==> src/rtl/program_loader.sv <==
// Boot-time program loader: takes a length-prefixed byte stream from the host,
// packs it into instruction words and writes them into instruction RAM while holding the cores halted.
module program_loader #(
  parameter int WIDTH      = 32,
  parameter int ADDR_WIDTH = 14
) (
  input  logic                  clk,
  input  logic                  rst_n,
  input  logic                  start,
  input  logic [7:0]            in_data,
  input  logic                  in_valid,
  output logic                  in_ready,
  output logic [ADDR_WIDTH-1:0] mem_address,
  output logic [WIDTH-1:0]      mem_data,
  output logic                  mem_wren,
  output logic                  cores_halt,
  output logic                  done,
  output logic                  error,
  output logic [ADDR_WIDTH:0]   words_loaded
);

  localparam int BYTES = WIDTH / 8;
  localparam int IW    = (BYTES > 1) ? $clog2(BYTES) : 1;
  localparam logic [16:0] MAX_WORDS = 17'd1 << ADDR_WIDTH;

  typedef enum logic [2:0] {IDLE, LEN0, LEN1, DATA, WRITE, DONE, ERROR} state_t;

  state_t           state;
  logic [7:0]       len_lo;
  logic [15:0]      n_words;
  logic [IW-1:0]    byte_idx;
  logic [WIDTH-1:0] word_buf;
  logic [WIDTH-1:0] word_nxt;
  logic [16:0]      len_ext;
  logic [16:0]      wl_inc;

  assign in_ready = (state == LEN0) || (state == LEN1) || (state == DATA);
  assign len_ext  = {1'b0, in_data, len_lo};
  assign wl_inc   = 17'(words_loaded) + 17'd1;

  // Word with the incoming byte merged in, so the last byte can be written straight out.
  always_comb begin
    word_nxt = word_buf;
    word_nxt[{byte_idx, 3'b000} +: 8] = in_data;
  end

  always_ff @(posedge clk or negedge rst_n) begin
    if (!rst_n) begin
      state        <= IDLE;
      len_lo       <= '0;
      n_words      <= '0;
      byte_idx     <= '0;
      word_buf     <= '0;
      mem_address  <= '0;
      mem_data     <= '0;
      mem_wren     <= 1'b0;
      cores_halt   <= 1'b1;
      done         <= 1'b0;
      error        <= 1'b0;
      words_loaded <= '0;
    end else begin
      mem_wren <= 1'b0;
      case (state)
        IDLE, DONE, ERROR: begin
          if (start) begin
            state        <= LEN0;
            words_loaded <= '0;
            byte_idx     <= '0;
            done         <= 1'b0;
            error        <= 1'b0;
            cores_halt   <= 1'b1;
          end
        end
        LEN0: begin
          if (in_valid) begin
            len_lo <= in_data;
            state  <= LEN1;
          end
        end
        LEN1: begin
          if (in_valid) begin
            n_words <= {in_data, len_lo};
            // A full-depth load is legal; anything larger would wrap the address.
            if (len_ext == 17'd0 || len_ext > MAX_WORDS) begin
              state <= ERROR;
              error <= 1'b1;
            end else begin
              state <= DATA;
            end
          end
        end
        DATA: begin
          if (in_valid) begin
            word_buf <= word_nxt;
            if (byte_idx == IW'(BYTES - 1)) begin
              byte_idx    <= '0;
              mem_wren    <= 1'b1;
              mem_address <= words_loaded[ADDR_WIDTH-1:0];
              mem_data    <= word_nxt;
              state       <= WRITE;
            end else begin
              byte_idx <= byte_idx + 1'b1;
            end
          end
        end
        WRITE: begin
          words_loaded <= words_loaded + 1'b1;
          if (wl_inc < {1'b0, n_words}) begin
            state <= DATA;
          end else begin
            state      <= DONE;
            done       <= 1'b1;
            cores_halt <= 1'b0;
          end
        end
        default: state <= IDLE;
      endcase
    end
  end

endmodule
==> config.mk <==
export PLATFORM = ihp-sg13g2
export DESIGN_NAME = program_loader
export DESIGN_NICKNAME = d
export VERILOG_FILES = /design/src/rtl/program_loader.sv
export SDC_FILE = /design/constraint.sdc
export NUM_CORES = 1
export LEC_CHECK = 0
export ABC_AREA = 1
export BUFFER_PORTS_ARGS = -buffer_cell sg13g2_buf_4
export CORE_MARGIN = 35
export CORE_UTILIZATION = 40
export DETAILED_ROUTE_END_ITERATION = 10
export HOLD_SLACK_MARGIN = 0.12
export PLACE_DENSITY = 0.65
export REMOVE_ABC_BUFFERS = 1
export SKIP_LAST_GASP = 1
export SYNTH_ARGS = -nofsm -noshare
export SYNTH_HDL_FRONTEND = slang
export SYNTH_SLANG_ARGS = --single-unit
==> constraint.sdc <==
create_clock -name clk -period 2.45 [get_ports clk]
set_clock_uncertainty 0.05 [all_clocks]
set_input_delay 0 -clock clk [delete_from_list [all_inputs] [get_ports clk]]
set_output_delay 0 -clock clk [all_outputs]
set_load 0.02 [all_outputs]
==> results of run 1 <==
==> flip-flops by register name, indices dropped and copies added, names as in the netlist <==
name and flops:
word_buf 24, done 1, byte_idx 2, len_lo 8, words_loaded 15, mem_wren 1, mem_data 32, state 3
cores_halt 1, n_words 16, error 1, mem_address 14
==> placed cells by master (no fill, tap or decap), types with 9 or more instances in the layout <==
cell type	n
dlygate4sd3_1	11
mux2_1	46
buf_16	16
a21oi_1	29
dfrbpq_1	118
buf_1	45
inv_1	67
nor2_1	40
buf_8	33
o21ai_1	70
nand2_1	126
nand3_1	9
buf_4	77
==> metrics by stage <==
step	cell area (um^2)	setup WS [ns]	util (%)	hold WS, ns	setup TNS, ns
after floorplan	9631	-1.183	-	0.04701	-38.28
after global placement	11090	0.5082	46.89	0.1449	0
after detailed placement	11090	0.3941	46.89	0.1543	0
after CTS	12830	0.3354	54.23	0.1543	0
after global routing	12830	0.1298	54.23	0.1569	0
final	12830	0.3448	54.23	0.1682	0
==> layout make-up <==
class / count / area (um^2)
clock buffer: 49 / 1504
inverter: 57 / 310.3
multi-input combinational: 365 / 3540
sequential: 118 / 5781
clock inverter: 10 / 54.43
fill: 1253 / 10830
timing repair buffer: 135 / 1642
==> per-layer routing <==
layer   vias up  share of wire [%]  track usage [%]
Metal2     1939                 51            11.86
Metal5        -              0.096                0
Metal3       67                 48            9.008
Metal1     2270                  -                -
Metal4        3                1.6                0
==> Yosys cell counts (all sizes together) <==
library cell	number
nand2	134
dfrbpq	118
o21ai	70
inv	57
mux2	47
nor2	43
a21oi	29
buf	23
nand3	9
a22oi	8
nor3	6
xnor2	6
nand2b	5
nand3b	2
nand4	2
nor2b	2
nor4	2
==> kinds of logic (layout without fill, tap and decap cells) <==
family          Yosys count  count (layout)  share of synthesized area [%]
mux                      47              47                          8.694
simple gates            205             205                          16.41
compound gates          107             107                          10.02
buf+inv                  80             251                          5.187
flops                   118             118                          58.81
xor+xnor                  6               6                         0.8860
==> worst max-delay path, stage by stage, from the launching register on <==
cell	delay [ns]
dfrbpq_1	0.27
nand2_2	0.09
nor2_2	0.08
nand3_1	0.14
nor2_2	0.09
nand3_1	0.19
nor3_2	0.17
nand2_2	0.09
nor2_2	0.07
nand2_1	0.12
xnor2_1	0.14
a22oi_1	0.09
nand2_1	0.08
nand2_2	0.04
nand3_1	0.11
nand2_2	0.06
nand2_1	0.06
nand2_1	0.04
==> power groups by stage <==
stage                     sequential (uW)  combinational, uW  clock [uW]
after floorplan                      3670                816           0
after global placement               3620               1420           0
after detailed placement             3640               1450           0
after CTS                            3630               1480        2720
after global routing                 3670               1630        2820
final                                3620               1450        2700
==> final timing paths <==
path	startpoint	to	slack, ns	depth (start not counted)
setup / recovery	words_loaded[0]	cores_halt	0.34	17
hold / removal	in_data[1]	mem_data[25]	0.17	4
setup reg to reg	words_loaded[0]	cores_halt	0.34	17
hold reg to reg	len_lo[7]	len_lo[7]	0.24	2
max in group asynchronous	rst_n	mem_data[16]	1.39	5
min in group asynchronous	rst_n	n_words[13]	0.18	2
==> results.toml, run 1 <==
[power]
p_leak_uw = 0.7860
switchingPower_uw = 1796
sequentialPowerShare_pct = 46.6
p_sw_share_pct = 23.12
power.internal_uw = 5970
max-vdd-ir-drop_v = 0.01015
power_density_nw_per_um2 = 605.3
p_comb_share_pct = 18.7
power_uw = 7767
p_clk_share_pct = 34.7

[critical_path]
cp-start-kind = "flip-flop"
worstPathArrival_ns = 2.30
cp.required_ns = 2.64
end_kind = "flip-flop"
path_class = "reg -> reg"
critPathMaxFanout = 8

[die]
io_pins = 78
tap_cells = 0
num_rows = 40
core_area_um2 = 23660
fp.dieH_um = 226.8
die-area_um2 = 51420
start_util_pct = 41.55
fp.dieW_um = 226.8

[yosys]
synthTopCellsByArea = "dfrbpq_1 59%, nand2_1 9.3%, mux2_1 8.5%"
synth_top_area_cell = "dfrbpq_1"
avgSynthCellArea_um2 = 17.46
synth-seq-cells = 118
syn_area_um2 = 9830
yosys_warnings = 1
synth.distinct_cells = 23
ys_seq_area_share_pct = 58.81
yosysTopAreaCellShare_pct = 58.81
syn_inst = 563

[route]
wl_metal2_um = 9974
wirelength_um = 19730
remaining_drc_errors = 0
first_pass_iters = 4
routedWlPerCell_um = 26.88
wl_metal3_um = 9429
wl_metal4_um = 307
viasPerCell = 5.830
ant_nets = 0
initialDrtViolationCount = 196
num_vias = 4279

[final_layout]
layout-drive-gt1-share_pct = 19.48
diodes = 0
instances_no_fill = 734
fin_nets = 738
synthToLayoutAreaGrowth_pct = 30.53

[sta]
period_needed_ns = 2.105
rsz0062_at_grt = "false"
finalCritPeriodShare_pct = 85.93
drv_fanout = 1
timing.final.hold_violations = 0
clock.fmax_ghz = 0.4750
tightest_slew_ns = 0.3691
finalMaxSlewViolations = 0
setup_viol = 0
maxSlewHeadroom_pct = 85.28

[outcome]
violations = "fanout limit"
status = "complete, but fails checks"

[global_routing]
overflow = 0
grt_pass1_vias = 4623
antenna_found_initial = 0
track_usage_pct = 5.152
grt_pass1_wl_um = 30750
grt_max_degree = 17

[cts]
cts_tree = "built"
clkTransAtPathRegs_ns = 0.02
clock_path_buffers = 3
clkLatencyLatePin_ns = 0.36
post-cts-setup-buffer-count = 0
cts-resized-gates = 0
root_buffer = "buf_8"
cts-buffers-inserted = 49
ctsHoldBuffers = 11
cts.sinks = 118
htree_levels = 5

[min_path]
hold_path.class = "in -> reg"

[place]
routabilityCongestion = 0.5186
hpwl_um = 14970
place_inst = 664
io_buffers = 77

[flow_run]
drv_cap = 0
(Power assumes the default switching activity.)
==> run 2: changes to the inputs <==
--- a/config.mk
+++ b/config.mk
@@ -11,6 +11,7 @@
 export CORE_UTILIZATION = 40
 export DETAILED_ROUTE_END_ITERATION = 10
 export HOLD_SLACK_MARGIN = 0.12
+export MAX_ROUTING_LAYER = Metal4
 export PLACE_DENSITY = 0.65
 export REMOVE_ABC_BUFFERS = 1
 export SKIP_LAST_GASP = 1
==> run 2 against run 1 <==
The flow still finishes with violations (fanout limit). Clock power about the same. Critical path depth unchanged. Routed wire length down 0.10%. Flip-flop and latch count unchanged. Sequential power about the same.
==> results.toml, run 2 (synthesis results as in run 1) <==
[min_path]
hold_path.class = "in -> reg"
min_from = "in_data[1]"
hold_end = "mem_data[25]"
holdPathStages = 4

[route]
num_vias = 4270
viasPerCell = 5.817
wirelength_um = 19710
routedWlPerCell_um = 26.85
first_pass_iters = 4
remaining_drc_errors = 0
initialDrtViolationCount = 174
ant_nets = 0

[sta]
rsz0062_at_grt = "false"
period_needed_ns = 2.146
timing.final.hold_violations = 0
finalCritPeriodShare_pct = 87.60
drv_fanout = 1
finalMaxSlewViolations = 0
tightest_slew_ns = 0.3849
setup_viol = 0
fin_tns_setup_ns = 0
clock.fmax_ghz = 0.4659
maxSlewHeadroom_pct = 84.65
setup_ws_ns = 0.3038

[global_routing]
gr-usage-metal3_pct = 9.001
grt_max_degree = 17
grt_most_used_layer = "Metal2"
overflow = 0
grt_pass1_vias = 4637
grt_pass1_wl_um = 30820
track_usage_pct = 7.119
antenna_found_initial = 0
metal4_usage_pct = 0
grtUsagemetal2_pct = 11.88

[final_layout]
synthToLayoutAreaGrowth_pct = 30.53
diodes = 0
layout-drive-gt1-share_pct = 19.48
layout_commonest_cell = "nand2_1"
mostFrequentLayoutCells = "126 x nand2_1, 118 x dfrbpq_1, 77 x buf_4"
fin_area_um2 = 12830
largest_reg_flops = 32
top_register = "mem_data"
reg_top3 = "mem_data x32, word_buf x24, n_words x16"
fin_nets = 738
instances_no_fill = 734

[critical_path]
worstPathArrival_ns = 2.34
r2r_setup_slack_ns = 0.30
critPathMaxFanout = 8
cpPeakStageDelay_ns = 0.27
reg2reg_depth = 17
path_class = "reg -> reg"
crit_buf_inv = 0
end_kind = "flip-flop"
cp-start-kind = "flip-flop"
critical-path-top-delay-family = "simple AND/OR/NAND/NOR gates"
path_cells = "nand2_2 > nor2_2 > nand3_1 > nor2_2 > nand3_1 > nor3_2 > nand2_2 > nor2_2 > nand2_1 > xnor2_1 > a22oi_1 > nand2_1 > nand2_2 > nand3_1 > nand2_2 > nand2_1 > nand2_1"
cp.required_ns = 2.64
startpoint = "words_loaded[0]"
timing.rr.end = "cores_halt"
cpMaxStageDelayCell = "dfrbpq_1"
rr_startpoint = "words_loaded[0]"

[cts]
htree_levels = 5
cts.sinks = 118
cts_tree = "built"
clkLatencyLatePin_ns = 0.36
clock_path_buffers = 3
clkTransAtPathRegs_ns = 0.02
cts-buffers-inserted = 49
root_buffer = "buf_8"

[outcome]
violations = "fanout limit"
status = "complete, but fails checks"

[place]
routabilityCongestion = 0.6452
placed_cell_area_um2 = 11090
io_buffers = 77
hpwl_um = 14970
place_inst = 664
pre_cts_ws_ns = 0.3941

[power]
max-vdd-ir-drop_v = 0.01016
power_density_nw_per_um2 = 605.6
p_leak_uw = 0.7860
power_uw = 7770

[die]
io_pins = 78
core_area_um2 = 23660
fp.dieH_um = 226.8
tap_cells = 0
start_util_pct = 41.55
num_rows = 40
die-area_um2 = 51420
fp.dieW_um = 226.8

[flow_run]
drv_cap = 0
[run 2: cell counts in the layout (fill, tap and decap cells not counted)]
Identical to the previous run, type by type.
[run 2: routing by layer]
layer | part of all wire, % | vias to the layer above | wire (um)
Metal5 | 0 | - | 0
Metal2 | 51 | 1931 | 9967
Metal3 | 48 | 69 | 9437
Metal4 | 1.6 | 0 | 306
Metal1 | - | 2270 | -
[run 2: what timing repair did]
item / in CTS / in global routing
resized for setup: 0 / 0
hold buffers: 11 / 0
endpoints found under the hold margin: 114 / 0
setup buffers: 0 / 0
[run 2: worst max-delay path by stage]
stage | end | cells past startpoint
3_5_place_dp | cores_halt | 17
4_1_cts | cores_halt | 17
2_1_floorplan | mem_data[24] | 9
3_3_place_gp | done | 17
6_report | cores_halt | 17
5_1_grt | cores_halt | 20
[run 2: worst min-delay path, stage by stage]
cell and delay [ns]:
dlygate4sd3_1 0.36, buf_4 0.09, nor2_1 0.06, a21oi_1 0.03
[run 2: area by class of cell]
| class | count | area, um^2 |
|---|---|---|
| fill | 1253 | 10830 |
| sequential | 118 | 5781 |
| multi-input combinational | 365 | 3540 |
| timing repair buffer | 135 | 1642 |
| clock buffer | 49 | 1504 |
| inverter | 57 | 310.3 |
| clock inverter | 10 | 54.43 |
[run 2: report_power, final]
group | total (uW) | internal, uW | switching, uW
registers | 3620 | 3390 | 230
clock network | 2700 | 1940 | 757
logic | 1450 | 636 | 813
total | 7770 | 5970 | 1800
[run 2: per-stage QoR]
| step | hold slack, ns | utilization (%) |
|---|---|---|
| finish | 0.1682 | 54.23 |
| global placement | 0.1449 | 46.89 |
| global route | 0.1567 | 54.23 |
| floorplan | 0.04701 | - |
| detailed placement | 0.1543 | 46.89 |
| CTS | 0.1543 | 54.23 |
